$ cat src/rtl/pwr_seq_ctrl.sv
// Power sequencer for one switchable domain: drives switch, isolation, retention
// and domain reset in legal order, with switch-ack handshake and timeout.
module pwr_seq_ctrl #(
  parameter int unsigned ISO_CYC = 2,
  parameter int unsigned RET_CYC = 3,
  parameter int unsigned RST_CYC = 4,
  parameter int unsigned TO_CYC  = 16
) (
  input  logic clk,
  input  logic rst_n,
  input  logic pwr_req,
  input  logic sw_ack,
  input  logic err_clr,
  output logic pwr_sw_en,
  output logic iso_en,
  output logic ret_save,
  output logic ret_restore,
  output logic dom_rst_n,
  output logic pwr_on,
  output logic busy,
  output logic err_timeout
);

  localparam int unsigned Max1   = (ISO_CYC > RET_CYC) ? ISO_CYC : RET_CYC;
  localparam int unsigned Max2   = (RST_CYC > TO_CYC) ? RST_CYC : TO_CYC;
  localparam int unsigned MaxCyc = (Max1 > Max2) ? Max1 : Max2;
  localparam int unsigned CntW   = $clog2(MaxCyc + 1);

  typedef logic [CntW-1:0] cnt_t;

  localparam cnt_t IsoLd = cnt_t'(ISO_CYC - 1);
  localparam cnt_t RetLd = cnt_t'(RET_CYC - 1);
  localparam cnt_t RstLd = cnt_t'(RST_CYC - 1);
  localparam cnt_t ToLd  = cnt_t'(TO_CYC - 1);

  typedef enum logic [3:0] {
    StOff,
    StPuSw,
    StPuRst,
    StPuRes,
    StOn,
    StPdIso,
    StPdSave,
    StPdRst,
    StPdSw
  } state_e;

  state_e state_q, state_d;
  cnt_t   cnt_q, cnt_d;
  logic   ret_valid_q, ret_valid_d;
  logic   err_q, err_d;
  logic   err_set;
  logic   cnt_zero;
  cnt_t   cnt_dec;

  assign cnt_zero = (cnt_q == '0);
  assign cnt_dec  = cnt_q - cnt_t'(1);

  always_ff @(posedge clk or negedge rst_n) begin
    if (!rst_n) begin
      state_q     <= StOff;
      cnt_q       <= '0;
      ret_valid_q <= 1'b0;
      err_q       <= 1'b0;
    end else begin
      state_q     <= state_d;
      cnt_q       <= cnt_d;
      ret_valid_q <= ret_valid_d;
      err_q       <= err_d;
    end
  end

  // pwr_req is only looked at in StOff/StOn so every sequence runs to completion.
  always_comb begin
    state_d     = state_q;
    cnt_d       = cnt_q;
    ret_valid_d = ret_valid_q;
    err_set     = 1'b0;
    unique case (state_q)
      StOff: begin
        if (pwr_req) begin
          state_d = StPuSw;
          cnt_d   = ToLd;
        end
      end
      StPuSw: begin
        if (sw_ack) begin
          state_d = StPuRst;
          cnt_d   = RstLd;
        end else if (cnt_zero) begin
          state_d = StOff;
          err_set = 1'b1;
        end else begin
          cnt_d = cnt_dec;
        end
      end
      StPuRst: begin
        if (cnt_zero) begin
          if (ret_valid_q) begin
            state_d = StPuRes;
            cnt_d   = RetLd;
          end else begin
            state_d = StOn;
          end
        end else begin
          cnt_d = cnt_dec;
        end
      end
      StPuRes: begin
        if (cnt_zero) state_d = StOn;
        else          cnt_d   = cnt_dec;
      end
      StOn: begin
        if (!pwr_req) begin
          state_d = StPdIso;
          cnt_d   = IsoLd;
        end
      end
      StPdIso: begin
        if (cnt_zero) begin
          state_d = StPdSave;
          cnt_d   = RetLd;
        end else begin
          cnt_d = cnt_dec;
        end
      end
      StPdSave: begin
        if (cnt_zero) begin
          state_d     = StPdRst;
          ret_valid_d = 1'b1;
        end else begin
          cnt_d = cnt_dec;
        end
      end
      StPdRst: begin
        state_d = StPdSw;
        cnt_d   = ToLd;
      end
      StPdSw: begin
        // A stuck ack still ends in OFF; the switch is forced off regardless.
        if (!sw_ack) begin
          state_d = StOff;
        end else if (cnt_zero) begin
          state_d = StOff;
          err_set = 1'b1;
        end else begin
          cnt_d = cnt_dec;
        end
      end
      default: state_d = StOff;
    endcase
  end

  assign err_d = err_set | (err_q & ~err_clr);

  always_comb begin
    pwr_sw_en   = 1'b0;
    iso_en      = 1'b1;
    ret_save    = 1'b0;
    ret_restore = 1'b0;
    dom_rst_n   = 1'b0;
    unique case (state_q)
      StPuSw, StPuRst, StPdRst: pwr_sw_en = 1'b1;
      StPuRes: begin
        pwr_sw_en   = 1'b1;
        ret_restore = 1'b1;
        dom_rst_n   = 1'b1;
      end
      StOn: begin
        pwr_sw_en = 1'b1;
        iso_en    = 1'b0;
        dom_rst_n = 1'b1;
      end
      StPdIso: begin
        pwr_sw_en = 1'b1;
        dom_rst_n = 1'b1;
      end
      StPdSave: begin
        pwr_sw_en = 1'b1;
        ret_save  = 1'b1;
        dom_rst_n = 1'b1;
      end
      default: ;
    endcase
  end

  assign pwr_on      = (state_q == StOn);
  assign busy        = (state_q != StOff) && (state_q != StOn);
  assign err_timeout = err_q;

endmodule
$ cat config.mk
export PLATFORM = asap7
export DESIGN_NAME = pwr_seq_ctrl
export DESIGN_NICKNAME = d
export VERILOG_FILES = /design/src/rtl/pwr_seq_ctrl.sv
export SDC_FILE = /design/constraint.sdc
export NUM_CORES = 1
export LEC_CHECK = 0
export BUFFER_PORTS_ARGS = -buffer_cell BUFx4_ASAP7_75t_R
export CORE_AREA = 1.2 1.2 6.9 7.1
export CORNER = TC
export DETAILED_ROUTE_END_ITERATION = 12
export DIE_AREA = 0 0 8.1 8.3
export SLEW_MARGIN = 20
export SYNTH_ARGS = -nofsm -noshare
export SYNTH_HDL_FRONTEND = slang
export SYNTH_SLANG_ARGS = --single-unit
$ cat constraint.sdc
# times in ps, capacitances in fF
create_clock -name clk -period 349 [get_ports clk]
set_input_delay 52.35 -clock clk [delete_from_list [all_inputs] [get_ports clk]]
set_output_delay 52.35 -clock clk [all_outputs]
set_load 2 [all_outputs]
==> impl_metrics.py <==
metrics = {
    "status": {
        "status": "completed",
    },
    "timing": {
        "finalHoldViolCount": 0,
        "finalSetupViolCount": 0,
        "fin_skew_ps": 2.76,
        "setup_tns_ps": 0,
        "slew_violations": 0,
        "worstMarginPinSlew_ps": 113,
        "max-slew-margin-rel": 0.647,
        "timing.final.crit_period_ps": 307,
        "finalCritPeriodShare": 0.881,
        "rsz0062_at_grt": "no",
        "clock.fmax_ghz": 3.25,
    },
    "detailed_routing": {
        "drc": 0,
        "routed_via_density": 6.08,
        "wl_m2_um": 112,
        "wl_m4_um": 16,
        "wire_per_inst_um": 1.56,
        "vias": 1039,
        "postRouteAntennaNets": 0,
        "wl_m3_um": 134,
        "drt_iter0_markers": 34,
        "routed_wl_um": 267,
        "dr.pass1.iters": 2,
    },
    "cts": {
        "numCtsBuffers": 3,
        "clk-insertion-delay-late_ps": 41,
        "cts_tree": "done",
        "path_clk_slew_ps": 23,
        "cts_root_buf": "BUFx2",
        "cts.htree.levels": 1,
        "holdBufCountCts": 0,
        "cts.sinks": 11,
        "cts_resized": 0,
        "clk_path_buf_depth": 2,
        "postCtsSetupBuffers": 0,
    },
    "synth": {
        "synth_cells": 107,
        "synth_flop_cell": "DFFASRHQNx1",
        "syn_area_um2": 13.7,
        "ys_seq_area_frac": 0.305,
        "async_flop_share": 1.00,
        "ys_types": 32,
        "yosysWarnings": 1,
        "synth_area_per_cell_um2": 0.128,
        "ys_ff_latch": 11,
    },
    "die": {
        "die_w_um": 8.10,
        "rows": 21,
        "io_pins": 13,
        "initial_core_util": 0.429,
        "die_area_um2": 67.2,
        "die_y_um": 8.30,
        "placeableCoreArea_um2": 31.8,
    },
    "final_layout": {
        "layout_common_cells": "AO21x1, BUFx4, DFFASRHQNx1, TIEHIx1",
        "drive_above_1_share": 0.364,
        "fillers": 175,
        "instances_no_fill": 171,
        "finish.utilization": 0.515,
        "final_nets": 135,
        "multi_input_area_um2": 8.33,
        "regArea_um2": 4.17,
        "antenna_cells": 0,
        "area_growth_pct": 20.0,
    },
    "grt": {
        "use_m2": 0.117,
        "grt_pass1_wl_um": 448,
        "gr-total-overflow": 0,
        "gr-usage-m4": 0.0168,
        "grt_max_degree": 19,
        "busiest_layer": "M2",
        "grt_pass1_vias": 958,
        "grt_util_m3": 0.100,
        "grtUsageTotal": 0.0510,
    },
    "pwr": {
        "p_int_mw": 0.199,
        "power_density_mw_per_mm2": 21800,
        "power_frac_seq": 0.223,
        "comb_power_share": 0.707,
        "vdd_ir_drop_max_mv": 8.35,
        "power.net_switching_mw": 0.159,
        "totalPowerFinal_mw": 0.358,
        "power.share.clock": 0.070,
        "leakagePower_nw": 11.5,
        "switching_share": 0.445,
    },
    "setup_path": {
        "max_stage_delay_ps": 106,
        "cp.arrival_ps": 255,
        "crit_slowest_cell": "DFFASRHQNx1",
        "crit_required_ps": 297,
        "crit_fanout": 15,
        "path_delay_family": "flip-flops",
        "end_kind": "output pin",
        "critPathKind": "flip-flop to output pin",
        "path_cells": "OR2x2, NAND2x1, AND3x1, BUFx4",
        "path_buf_inv": 1,
        "critPathLaunchType": "flip-flop",
        "r2r_setup_slack_ps": 68,
    },
    "placement": {
        "dp_cells": 167,
        "io_buffers": 12,
        "gp_congestion": 0.462,
        "post-dp-hpwl_um": 205,
    },
    "min_path": {
        "min_path_type": "input port to asynchronous set/reset pin",
    },
    "run": {
        "cap_violations": 0,
    },
}
[sequential cells by signal, indices dropped and copies added (netlist names)]
signal       flops
cnt_q            5
err_timeout      1
ret_valid_q      1
state_q          4
[cell usage after synthesis (all sizes together), types with 3 or more instances]
cell type   n  area, µm²
AO21       13       1.15
DFFASRHQN  11       4.17
AND3        9      0.904
INV         9      0.408
NAND2       8      0.700
BUF         7      0.714
OA21        7      0.714
AND2        6      0.525
AOI21       6      0.700
NOR2        5      0.437
AND4        4      0.452
AND5        3      0.350
OR3         3      0.262
[power groups by stage]
stage          Clock (mW)  Combinational, mW  Sequential, mW
3_5_place_dp            0              0.252          0.0810
2_1_floorplan           0              0.228          0.0720
3_3_place_gp            0              0.253          0.0807
6_report           0.0251              0.253          0.0799
5_1_grt            0.0266              0.265          0.0817
4_1_cts            0.0253              0.253          0.0800
[stage by stage]
step / setup slack [ps] / area [µm²] / hold WS [ps]
final: 41.5 / 16.4 / 8.00
after detailed placement: 65.9 / 16.1 / 57.2
after global placement: 71.0 / 16.1 / 57.2
after floorplan: 77.0 / 14.1 / 31.2
after global routing: 32.3 / 16.4 / 6.97
after CTS: 41.6 / 16.4 / 8.34
[worst register-to-register path, delay by kind of cell, from the launching register on]
kind / cells / stage delay, ps
flops: 1 / 83
compound gates: 2 / 59
simple gates: 3 / 122
[worst paths after layout]
path,endpoint,cells after the start,startpoint
max in group asynchronous,cnt_q[2]$_DFFE_PN0P_,1,rst_n
setup reg to reg,cnt_q[2]$_DFFE_PN0P_,5,cnt_q[0]$_DFFE_PN0P_
min in group clk,err_timeout$_DFF_PN0_,3,err_clr
hold reg to reg,cnt_q[2]$_DFFE_PN0P_,1,cnt_q[2]$_DFFE_PN0P_
hold / removal,state_q[0]$_DFFE_PN0P_,1,rst_n
setup / recovery,dom_rst_n,4,state_q[1]$_DFFE_PN0P_
[cells by family after synthesis]
kind of cell              synth area share
and+or+nand+nor                      0.320
AOI/OAI and AO/OA                    0.254
buffers and inverters               0.0822
DFF                                  0.305
xor gates and xnor gates            0.0352
other                              0.00320
[per-layer routing]
metal / vias to the layer above / part of all wire
M4: 7 / 0.060
M3: 43 / 0.50
M2: 578 / 0.42
M7: - / 0
M1: 411 / -
M6: 0 / 0
M5: 0 / 0.015
[cell type report]
type,count,area share
multi-input combinational,79,0.508
sequential,11,0.254
timing repair buffer,15,0.0907
tap,42,0.0747
tie,11,0.0294
inverter,9,0.0249
clock buffer,4,0.0178
No activity file was read; power rests on OpenSTA's default activity.
